`src/rtl/fetch_queue.sv`:
```
// Dual-issue fetch queue: circular buffer accepting instruction pairs and presenting head/head+1 to decode.
// Optional statistics counters (full_cycles, flush_count) are enabled by defining FETCHQ_STATS_EN.
module fetch_queue #(
    parameter int unsigned DEPTH = 8
) (
    input  logic                     clk,
    input  logic                     reset,
    input  logic                     in_valid_a,
    input  logic                     in_valid_b,
    input  logic [31:0]              in_pc_a,
    input  logic [31:0]              in_pc_b,
    input  logic [31:0]              in_instr_a,
    input  logic [31:0]              in_instr_b,
    output logic                     in_ready,
    input  logic                     stall,
    input  logic                     flush,
    output logic                     out_valid_a,
    output logic                     out_valid_b,
    output logic [31:0]              out_pc_a,
    output logic [31:0]              out_pc_b,
    output logic [31:0]              out_instr_a,
    output logic [31:0]              out_instr_b,
    output logic [$clog2(DEPTH):0]   count
`ifdef FETCHQ_STATS_EN
    ,
    output logic [31:0]              full_cycles,
    output logic [31:0]              flush_count
`endif
);

    localparam int unsigned PTR_W = $clog2(DEPTH);
    localparam int unsigned CNT_W = PTR_W + 1;

    logic [PTR_W-1:0] head_q, head_d;
    logic [PTR_W-1:0] tail_q, tail_d;
    logic [CNT_W-1:0] count_q, count_d;
    logic [PTR_W-1:0] head_p1, tail_p1;

    logic [31:0] pc_mem    [DEPTH];
    logic [31:0] instr_mem [DEPTH];

    logic       push_a, push_b;
    logic [1:0] n_push, n_pop;

    // Readiness and head visibility depend only on registered occupancy.
    always_comb begin
        head_p1     = head_q + PTR_W'(1);
        tail_p1     = tail_q + PTR_W'(1);
        in_ready    = (count_q <= CNT_W'(DEPTH - 2));
        out_valid_a = (count_q >= CNT_W'(1));
        out_valid_b = (count_q >= CNT_W'(2));
        out_pc_a    = out_valid_a ? pc_mem[head_q]     : 32'h0;
        out_instr_a = out_valid_a ? instr_mem[head_q]  : 32'h0;
        out_pc_b    = out_valid_b ? pc_mem[head_p1]    : 32'h0;
        out_instr_b = out_valid_b ? instr_mem[head_p1] : 32'h0;
        count       = count_q;
    end

    // Slot B without slot A is ignored; flush discards any same-cycle push and pop.
    always_comb begin
        push_a  = in_ready & ~flush & in_valid_a;
        push_b  = push_a & in_valid_b;
        n_push  = {1'b0, push_a} + {1'b0, push_b};
        n_pop   = (stall | flush) ? 2'd0 : ({1'b0, out_valid_a} + {1'b0, out_valid_b});
        head_d  = head_q + PTR_W'(n_pop);
        tail_d  = tail_q + PTR_W'(n_push);
        count_d = count_q + CNT_W'(n_push) - CNT_W'(n_pop);
        if (flush) begin
            head_d  = '0;
            tail_d  = '0;
            count_d = '0;
        end
    end

    always_ff @(posedge clk) begin
        if (reset) begin
            head_q  <= '0;
            tail_q  <= '0;
            count_q <= '0;
        end else begin
            head_q  <= head_d;
            tail_q  <= tail_d;
            count_q <= count_d;
        end
    end

    // Entry storage carries no reset; validity is tracked by count_q alone.
    always_ff @(posedge clk) begin
        if (push_a) begin
            pc_mem[tail_q]    <= in_pc_a;
            instr_mem[tail_q] <= in_instr_a;
        end
        if (push_b) begin
            pc_mem[tail_p1]    <= in_pc_b;
            instr_mem[tail_p1] <= in_instr_b;
        end
    end

`ifdef FETCHQ_STATS_EN
    logic [31:0] full_cycles_q, full_cycles_d;
    logic [31:0] flush_count_q, flush_count_d;

    // Saturating event counters, cleared only by reset.
    always_comb begin
        full_cycles_d = full_cycles_q;
        flush_count_d = flush_count_q;
        if (!in_ready && (full_cycles_q != 32'hFFFF_FFFF)) begin
            full_cycles_d = full_cycles_q + 32'd1;
        end
        if (flush && (flush_count_q != 32'hFFFF_FFFF)) begin
            flush_count_d = flush_count_q + 32'd1;
        end
        full_cycles = full_cycles_q;
        flush_count = flush_count_q;
    end

    always_ff @(posedge clk) begin
        if (reset) begin
            full_cycles_q <= '0;
            flush_count_q <= '0;
        end else begin
            full_cycles_q <= full_cycles_d;
            flush_count_q <= flush_count_d;
        end
    end
`endif

endmodule

```
`config.mk`:
```
export PLATFORM = asap7
export DESIGN_NAME = fetch_queue
export DESIGN_NICKNAME = d
export VERILOG_FILES = /design/src/rtl/fetch_queue.sv
export SDC_FILE = /design/constraint.sdc
export NUM_CORES = 1
export LEC_CHECK = 0
export BUFFER_PORTS_ARGS = -buffer_cell BUFx2_ASAP7_75t_R
export CORE_MARGIN = 1
export CORE_UTILIZATION = 57
export CORNER = WC
export CTS_BUF_LIST = BUFx4_ASAP7_75t_R BUFx8_ASAP7_75t_R
export CTS_CLUSTER_SIZE = 16
export DETAILED_ROUTE_END_ITERATION = 7
export GPL_ROUTABILITY_DRIVEN = 0
export GPL_TIMING_DRIVEN = 1
export PLACE_DENSITY = 0.91
export RECOVER_POWER = 25
export SYNTH_ARGS = -nofsm -noshare
export SYNTH_HDL_FRONTEND = slang
export SYNTH_SLANG_ARGS = --single-unit
```
`constraint.sdc`:
```
# times in ps, capacitances in fF
create_clock -name clk -period 670 [get_ports clk]
set_input_delay 67 -clock clk [delete_from_list [all_inputs] [get_ports clk]]
set_output_delay 67 -clock clk [all_outputs]
set_load 5 [all_outputs]
```
==> run metrics, run 1 <==
hold crit path type=primary input to flop; mapped cell area=about 520 sq um; initial DRC count=1,546; Lkg Pwr=~7.7 uW; post-synthesis simple-gate area fraction=between 15 and 20%; maximum clock path buffer count=3; crit-path max cell delay=99 ps; Final Worst Setup Slack=-29.2 ps; DIE HEIGHT=roughly 32 microns; post-synthesis compound-gate area fraction=a little under two fifths; ANT nets after route=0; status=finished, violations left; Synth Register Bits=522; PortBufs=~270; share of layout cells above drive strength 1=37.1%; fraction of synthesized cell area in xor and xnor cells=less than 1%; hpwl dp=~9.6 mm; Final min period=about 700 ps; CP cell instances=BUFx4f -> INVx4 -> BUFx8 -> OA211x2 -> AO21x1 -> OA211x2 -> BUFx2; ys flop type=DFFHQNx1; RSZ-0062 raised after global routing=true; Final Non-Filler Cells=between 4,000 and 5,000; syn_nets=4,587; DRC violation count after routing=0; Clock Skews=8.20 ps; Num CTS Buffers=between 60 and 70; commonest non-fill, non-tap cell in the layout=NAND2x1; cell area after layout=around 550 sq um; area share of fa/ha/maj cells after synthesis=less than 1%; Hold WS=8.94 ps; die area=about 1000 sq um; Core Rows=between 100 and 150; number of top-level pins=around 270; Ys Warns=1; Worst Tran Pin Value=about 340 ps; drt total wl=around 17 mm; H-Tree Depth=3; CP required=between 600 and 700 ps; Peak VDD IR=approximately 1.8 mV; commonest cells after routing, fill and taps aside=NAND2x1 (573), AO21x1 (546), OA211x2 (535); M2 WL=~4.3 mm; Skew-Pair Late Insertion Delay=131 ps; max-cap viol count=0; via/cell ratio=between 9 and 10; Final Max Slew Viols=62; most used cell, CP=OA211x2; CTS sink count=between 500 and 600; CP max-delay cell=OA211x2; M4 wire length=between 3 and 4 mm; FMAX=1430 MHz; final cycle utilization of the critical path=104%; endpoints failing setup=21; first-pass GRT wire length=roughly 23 mm; DR WL/cell=roughly 3.5 microns; Fin. Hold Viols=0; GR Overflow Total=0; largest net degree at the start of global routing=100; Clk pin slew, worst setup/hold paths=22 ps; Power Dens Cells=between 3000 and 4000 nW/um^2; detailed-route via count=between 40,000 and 50,000; post-synthesis sequential area ratio=a little under 30%; Pre-antenna DRT Iters=5; CP max FO=49; die width=approximately 32 microns; CTS tree=done; vias in the first global route=38,900; Cells after Synth=~4,500; area grow syn2layout=6.24%; failing checks=slew limit, setup timing; Mean Syn Cell Area=about 0.12 sq um; placed cell areas=502 sq um; Initial Util=between 50% and 60%; nets=around 4,600; Startpoint Class=flop; WP data arrival=about 630 ps; antenna cells=0; CTS root buf=BUFx8; Critical Path End Type=primary output; Synth cell types=40; Core Region=900 sq um; Rel. slew slack=-6.38%; async set or reset register ratio after synthesis=0%; M3 WL=between 7 and 8 mm; worst setup path class=flop to primary output; total track usage=between 10% and 20%; largest family of logic cells by synthesized area=compound AO/OA/AOI/OAI gates; placed insts=approximately 4,400
## report_power, final
group | internal, uW | leakage [uW] | switching (uW)
combinational | 296 | 5.84 | 276
sequential | 873 | 1.58 | 73.2
clock | 375 | 0.322 | 280
total | 1540 | 7.74 | 629
## final timing paths
| kind | start | to | slack (ps) | depth (start not counted) |
|---|---|---|---|---|
| hold reg to reg | pc_mem[1][6] | pc_mem[1][6] | 78 | 1 |
| setup reg to reg | count[0] | pc_mem[3][29] | -4 | 6 |
| hold / removal | in_pc_a[17] | pc_mem[3][17] | 9 | 3 |
| setup / recovery | head_q[0] | out_pc_b[19] | -29 | 7 |
## cell usage after synthesis, types with 63 or more instances
master	count	area [sq um]
NAND2x1	575	50.3
OA21x2	268	27.4
OA211x2	535	62.4
DFFHQNx1	522	152
AND3x1	92	8.05
BUFx2	552	40.2
AOI21x1	183	21.3
AOI22x1	85	12.4
OR3x1	258	22.6
OAI22x1	63	9.19
INVx1	414	18.1
AO21x1	546	47.8
BUFx3	87	7.61
## layout make-up
type	instances	area [sq um]
fillers	4168	352
well taps	278	8.11
clock inverters	15	0.991
flip-flops and latches	522	152
repair buffers	619	61.5
inverters	414	18.6
multi-input cells	2826	290
clock buffers	102	16.6
## layer usage
| layer | global-route usage (%) | share of wire (%) |
|---|---|---|
| M2 | 38.9 | 26 |
| M3 | 35.9 | 47 |
| M4 | 7.70 | 23 |
| M5 | 4.76 | 4.6 |
| M6 | 0 | 0.12 |
| M7 | 0.0646 | 0.11 |
## sequential cells by signal, summed over array words and instances, names as in the netlist
name / flops
tail_q: 3
head_q: 3
instr_mem: 256
pc_mem: 256
count: 4
## critical path, delay by kind of cell, from the launching register on
kind / cells / cell delay [ps]
buffers and inverters: 4 / 176
flip-flops: 1 / 96
AO/OA/AOI/OAI: 3 / 191
## what timing repair did
item / 4_1_cts / 5_1_grt
setup buffers: 13 / 25
resized for setup: 138 / 171
pin swaps: 2 / 30
hold buffers: 151 / 0
cloned: 3 / 24
hold endpoints to repair: 130 / 0
endpoints found under the setup margin: 128 / 124
## through the flow
| step | total power (uW) | util [%] | setup slack, ps | setup TNS [ps] |
|---|---|---|---|---|
| floorplan | 1440 | - | -0.0497 | -0.0497 |
| global placement | 1480 | 55.8 | 23.2 | 0 |
| detailed placement | 1490 | 55.8 | 15.0 | 0 |
| CTS | 2140 | 59.7 | -14.8 | -399 |
| global route | 2220 | 60.9 | -28.1 | -754 |
| finish | 2180 | 60.9 | -29.2 | -98.6 |
## cell families (layout without fill, tap and decap cells)
kind of cell,Yosys count,after routing
AO/OA/AOI/OAI,1799,1799
buffers and inverters,1103,1150
adder cells (fa/ha/maj),2,2
AND/OR/NAND/NOR,1017,1017
XOR/XNOR,8,8
flip-flops,522,522
Power figures use the tool's default switching activity.
==> run 2: changes to the inputs <==
Settings changed: PLACE_DENSITY 0.91 to 0.81.
==> run 2 against run 1 <==
The run still ends with slew limit, setup timing unresolved. Global-route usage grew 0.37 points. Power grew 1.6%. Setup slack lost 4.5 ps. Sequential power is essentially flat. Register-to-register slack lost 17 ps. Clock power grew 6.3%. Die area is the same. Wire length shrank 0.71%. Flip-flop and latch count is the same.
==> run metrics, run 2 (same netlist as run 1, synthesis figures left out) <==
status=finished, violations left (unchanged); failing checks=slew limit, setup timing (unchanged); placed cell areas=502 sq um (about the same); Peak VDD IR=1.77 mV (was 1.84 mV); nets=4,583 (was 4,586); Buf+Inv Stages, Crit Path=3 (was 4); commonest cells after routing, fill and taps aside=NAND2x1 (575), AO21x1 (546), OA211x2 (535) (was NAND2x1 (573), AO21x1 (546), OA211x2 (535)); Pre-antenna DRT Iters=5 (unchanged); Initial Util=57.3% (unchanged); hpwl dp=9.52 mm (was 9.57 mm); H-Tree Depth=3 (unchanged); CTS sink count=522 (unchanged); ANT nets after route=0 (unchanged); RSZ-0062 raised after global routing=true (unchanged); DRC violation count after routing=0 (unchanged); hold endpoint=pc_mem[2][20] (was pc_mem[3][17]); Largest delay share family, worst path=compound AO/OA/AOI/OAI gates (unchanged); FMAX=1420 MHz (was 1430 MHz); HP Start=in_pc_a[20] (was in_pc_a[17]); cell area after layout=548 sq um (about the same); setup TNS=-788 ps (was -98.6 ps); CP max-delay cell=DFFHQNx3 (was OA211x2); PortBufs=268 (unchanged); via/cell ratio=9.39 (was 9.59); Power Dens Cells=4040 nW/um^2 (was 3980 nW/um^2); worst setup path class=flop to primary output (unchanged); GR Overflow Total=0 (unchanged); drt total wl=16.5 mm (was 16.7 mm); CTS root buf=BUFx8 (unchanged); commonest non-fill, non-tap cell in the layout=NAND2x1 (unchanged); RR Startpoint=count[0] (unchanged); CTS tree=done (unchanged); Core Region=900 sq um (unchanged); Power, Total=2220 uW (was 2180 uW); Rel. slew slack=-34.7% (was -6.38%); Hold Path Depth=3 (unchanged); crit-path max cell delay=122 ps (was 99 ps); die width=32.1 microns (unchanged); Num CTS Buffers=70 (was 67); Final Max Slew Viols=231 (was 62); die area=1030 sq um (unchanged); Skew-Pair Late Insertion Delay=132 ps (was 131 ps); Final Worst Setup Slack=-33.7 ps (was -29.2 ps); Worst Tran Pin Value=431 ps (was 340 ps); FF-to-FF path depth=7 (was 6); vias in the first global route=38,100 (was 38,900); Clk pin slew, worst setup/hold paths=25 ps (was 22 ps); Fillers=4,599 (was 4,168); share of layout cells above drive strength 1=37.1% (about the same); most used cell, CP=OA211x2 (unchanged); utilization after layout=60.9% (about the same); area grow syn2layout=6.31% (was 6.24%); initial DRC count=1,388 (was 1,546); worst r2r dst=pc_mem[2][16] (was pc_mem[3][29]); hold crit path type=primary input to flop (unchanged); DIE HEIGHT=32.1 microns (unchanged); Final min period=704 ps (was 699 ps); WP data arrival=637 ps (was 632 ps); R2R setup slack=-21 ps (was -4 ps); endpoints failing setup=106 (was 21); CP required=603 ps (about the same); largest net degree at the start of global routing=87 (was 100); total track usage=18.2% (was 17.9%); first-pass GRT wire length=23.1 mm (was 22.9 mm); antenna cells=0 (unchanged); WP depth=6 (was 7); Fin. Hold Viols=0 (unchanged); number of top-level pins=269 (unchanged); Startpoint Class=flop (unchanged); max-cap viol count=0 (unchanged); DR WL/cell=3.46 microns (was 3.49 microns); Critical Path End Type=primary output (unchanged); Core Rows=111 (unchanged); CP cell instances=BUFx6f -> BUFx12f -> OA211x2 -> OR3x1 -> OA211x2 -> BUFx2 (was BUFx4f -> INVx4 -> BUFx8 -> OA211x2 -> AO21x1 -> OA211x2 -> BUFx2); maximum clock path buffer count=3 (unchanged); final cycle utilization of the critical path=105% (was 104%); Lkg Pwr=7.76 uW (was 7.74 uW); Clock Skews=9.60 ps (was 8.20 ps); detailed-route via count=44,800 (was 45,800); Hold WS=7.49 ps (was 8.94 ps); CP max FO=69 (was 49); worst setup path start=head_q[2] (was head_q[0])
==> run 2: through the flow <==
step,worst slack [ps],cells
floorplan,-0.0497,4451
global placement,48.7,4440
detailed placement,39.9,4440
CTS,-11.1,4750
global route,-27.5,4776
finish,-33.7,4776
==> run 2: area by class of cell <==
class / count / area (sq um) / area share, %
clock buffer: 111 / 18.2 / 3.32
multi-input combinational: 2826 / 290 / 52.8
sequential: 522 / 152 / 27.8
tap: 278 / 8.11 / 1.48
inverter: 414 / 18.5 / 3.37
clock inverter: 12 / 0.831 / 0.152
timing repair buffer: 613 / 60.9 / 11.1
==> run 2: repair_timing <==
| action | 4_1_cts | 5_1_grt |
|---|---|---|
| gates cloned | 12 | 14 |
| hold endpoints to repair | 135 | 0 |
| pin swaps | 6 | 14 |
| endpoints found under the setup margin | 128 | 127 |
| resized for setup | 207 | 129 |
| setup buffers | 25 | 14 |
| hold buffers | 150 | 0 |
==> run 2: layer usage <==
| layer | wire length [microns] | share of wire (%) | track usage (%) | up-vias |
|---|---|---|---|---|
| M2 | 4680 | 28 | 41.1 | 23500 |
| M5 | 729 | 4.4 | 5.00 | 31 |
| M4 | 3430 | 21 | 7.23 | 675 |
| M3 | 7650 | 46 | 35.8 | 5308 |
| M7 | 13 | 0.079 | 0.108 | - |
| M1 | - | - | - | 15300 |
| M6 | 32 | 0.19 | 0.0360 | 7 |
==> run 2: where the power goes <==
| part | total (uW) | leakage (uW) | internal (uW) | switching (uW) |
|---|---|---|---|---|
| combinational | 573 | 5.83 | 297 | 271 |
| clock | 696 | 0.350 | 409 | 286 |
| sequential | 946 | 1.58 | 874 | 71.3 |
==> run 2: worst register-to-register path: cells and delay by family, from the launching register on <==
family,cells,stage delay (ps)
and+or+nand+nor,2,224
AOI/OAI and AO/OA,3,205
buffers and inverters,2,129
DFF,1,110
==> run 2: worst max-delay path by stage <==
stage,to,slack (ps)
3_5_place_dp,count[3],40
6_report,out_instr_a[23],-34
2_1_floorplan,count[3],-0.05
4_1_cts,out_pc_a[2],-11
5_1_grt,out_instr_a[23],-27
3_3_place_gp,count[3],49
==> run 3: changes to the inputs <==
Settings changed: CELL_PAD_IN_SITES_DETAIL_PLACEMENT set to 0, CELL_PAD_IN_SITES_GLOBAL_PLACEMENT set to 2, CORE_UTILIZATION 57 to 36, PLACE_DENSITY 0.81 to unset, PLACE_DENSITY_LB_ADDON set to 0.1.
==> run 3 against run 2 <==
The run still ends with slew limit, setup timing unresolved. Non-clock buffer count rose by 58. Combinational power rose by 2%. Setup slack got worse by 6.4 ps. Die area rose by 54%. Flip-flop and latch count did not move. Sequential share of layout area fell by 0.31 points. Sequential power barely moved. Cell count rose by 2.9%. Power rose by 2.3%. Critical endpoint is now out_instr_b[29]. Highest routed layer unchanged.
==> run metrics, run 3 (same netlist as run 1, synthesis figures left out) <==
die area=1590 sq um (was 1030 sq um); Core Rows=139 (was 111); largest net degree at the start of global routing=81 (was 87); Startpoint Class=flop (unchanged); Skew-Pair Late Insertion Delay=138 ps (was 132 ps); number of top-level pins=269 (unchanged); CP cell instances=BUFx16f -> BUFx16f -> AO21x1 -> OA211x2 -> OAI21x1 -> AND3x1 -> BUFx3 (was BUFx6f -> BUFx12f -> OA211x2 -> OR3x1 -> OA211x2 -> BUFx2); DR WL/cell=4.17 microns (was 3.46 microns); failing checks=slew limit, setup timing (unchanged); Gate power share=25.8% (was 25.9%); utilization after layout=39.1% (was 60.9%); Fin. Hold Viols=0 (unchanged); Final Max Slew Viols=180 (was 231); Clk pin slew, worst setup/hold paths=21 ps (was 25 ps); CP required=603 ps (about the same); Sw Share=28.6% (was 28.4%); H-Tree Depth=3 (unchanged); Num CTS Buffers=77 (was 70); ANT nets after route=0 (unchanged); PortBufs=268 (unchanged); M3 WL=9.83 mm (was 7.65 mm); DRC violation count after routing=0 (unchanged); vias in the first global route=37,300 (was 38,100); endpoints failing setup=224 (was 106); share of layout cells above drive strength 1=38.1% (was 37.1%); R2R setup slack=-32 ps (was -21 ps); pre-CTS setup slack=52.7 ps (was 39.9 ps); WP data arrival=643 ps (was 637 ps); crit-path max cell delay=119 ps (was 122 ps); Critical Path End Type=primary output (unchanged); CTS tree=done (unchanged); clock share of power=32.5% (was 31.4%); Flop pwr share=41.7% (was 42.7%); DIE HEIGHT=39.9 microns (was 32.1 microns); CP max FO=73 (was 69); placed insts=4,543 (was 4,440); area grow syn2layout=7.53% (was 6.31%); FF-to-FF path depth=6 (was 7); crit path capture=out_instr_b[29] (was out_instr_a[23]); drt total wl=20.5 mm (was 16.5 mm); detailed-route via count=45,300 (was 44,800); CTS root buf=BUFx8 (unchanged); Initial Util=36.4% (was 57.3%); final cycle utilization of the critical path=106% (was 105%); RSZ-0062 raised after global routing=true (unchanged); CTS sink count=522 (unchanged); CP max-delay cell=DFFHQNx3 (unchanged); Peak VDD IR=1.49 mV (was 1.77 mV); Psw=648 uW (was 629 uW); Clock Skews=9.09 ps (was 9.60 ps); nets=4,648 (was 4,583); Largest delay share family, worst path=buffers and inverters (was compound AO/OA/AOI/OAI gates); total track usage=14.8% (was 18.2%); antenna cells=0 (unchanged); Final Worst Setup Slack=-40.1 ps (was -33.7 ps); worst r2r dst=instr_mem[4][19] (was pc_mem[2][16]); Worst Tran Pin Value=381 ps (was 431 ps); WP depth=7 (was 6); commonest cells after routing, fill and taps aside=NAND2x1 (572), AO21x1 (546), OA211x2 (535) (was NAND2x1 (575), AO21x1 (546), OA211x2 (535)); Core Region=1420 sq um (was 900 sq um); hpwl dp=11.8 mm (was 9.52 mm); Pre-antenna DRT Iters=7 (was 5); Highest Signal Layer=M7 (unchanged); first-pass GRT wire length=27.2 mm (was 23.1 mm); placed cell areas=507 sq um (was 502 sq um); hold crit path type=primary input to flop (unchanged); Buf+Inv Stages, Crit Path=3 (unchanged); die width=39.9 microns (was 32.1 microns); Final Non-Filler Cells=4,913 (was 4,776); initial DRC count=971 (was 1,388); via/cell ratio=9.22 (was 9.39); RR Startpoint=count[2] (was count[0]); commonest non-fill, non-tap cell in the layout=NAND2x1 (unchanged); internal cell power=1610 uW (was 1580 uW); most used cell, CP=BUFx16f (was OA211x2); Lkg Pwr=7.81 uW (was 7.76 uW); cell area after layout=555 sq um (was 548 sq um); worst setup path start=head_q[1] (was head_q[2]); M2 WL=8.32 mm (was 4.68 mm); GR Overflow Total=0 (unchanged); Final min period=710 ps (was 704 ps); M4 wire length=1.81 mm (was 3.43 mm); max-cap viol count=0 (unchanged); FMAX=1410 MHz (was 1420 MHz); Rel. slew slack=-19.1% (was -34.7%); maximum clock path buffer count=3 (unchanged); status=finished, violations left (unchanged); Power Dens Cells=4090 nW/um^2 (was 4040 nW/um^2); worst setup path class=flop to primary output (unchanged)
-- run 3: changes by cell type in the layout (fill, tap and decap cells not counted), moves of 3 or more --
cell     before  now
BUFx10        6   15
NAND2x1     575  572
INVx2         6    3
BUFx12f      28   15
NAND2x2       7   10
BUFx2       387  448
BUFx5        15   19
BUFx4        22   31
-- run 3: cell type report --
class | instances | area (sq um)
Clock inverter | 8 | 0.554
Tap cell | 348 | 10.1
Fill cell | 7403 | 864
Multi-Input combinational cell | 2826 | 290
Clock buffer | 124 | 19.7
Sequential cell | 522 | 152
Inverter | 414 | 18.6
Timing Repair Buffer | 671 | 63.6
-- run 3: per-layer routing --
layer  global-route usage (%)  vias up
M3                       30.1     3073
M7                     0.0420        -
M6                          0        3
M5                       2.38        5
M2                       35.5    26400
M4                       3.85      372
M1                          -    15400
-- run 3: what timing repair did --
item                                    in CTS  in global routing
hold buffers                               211                  0
setup buffers                               16                  1
gates cloned                                 7                  3
pin swaps                                   20                 16
endpoints found under the hold margin      305                  0
endpoints found under the setup margin     128                128
resized for setup                          237                 88
-- run 3: tightest hold or removal path, cell delays in order --
cell and delay [ps]:
BUFx2 23, BUFx2 41, AOI21x1 22, AOI22x1 17
-- run 3: worst min-delay path by stage --
| stage | to | from | cells after the start |
|---|---|---|---|
| final | pc_mem[2][15] | in_pc_b[15] | 4 |
| after global routing | instr_mem[4][28] | in_instr_b[28] | 3 |
| after CTS | instr_mem[4][28] | in_instr_b[28] | 3 |
| after detailed placement | pc_mem[1][4] | pc_mem[1][4] | 1 |
| after global placement | pc_mem[1][1] | pc_mem[1][1] | 1 |
| after floorplan | pc_mem[1][18] | pc_mem[1][18] | 1 |
-- run 3: per-stage QoR --
step	power, uW	hold slack, ps	TNS (ps)
floorplan	1440	73.7	-0.0497
global placement	1510	75.4	0
detailed placement	1500	76.1	0
CTS	2260	0.313	-1788
global route	2330	0.436	-7422
finish	2270	14.2	-3511
-- run 3: power by group through the flow --
stage	clock [uW]	combinational, uW	sequential (uW)
after detailed placement	0	536	969
after floorplan	0	477	959
final	737	585	946
after global placement	0	537	969
after global routing	770	610	951
after CTS	740	576	945
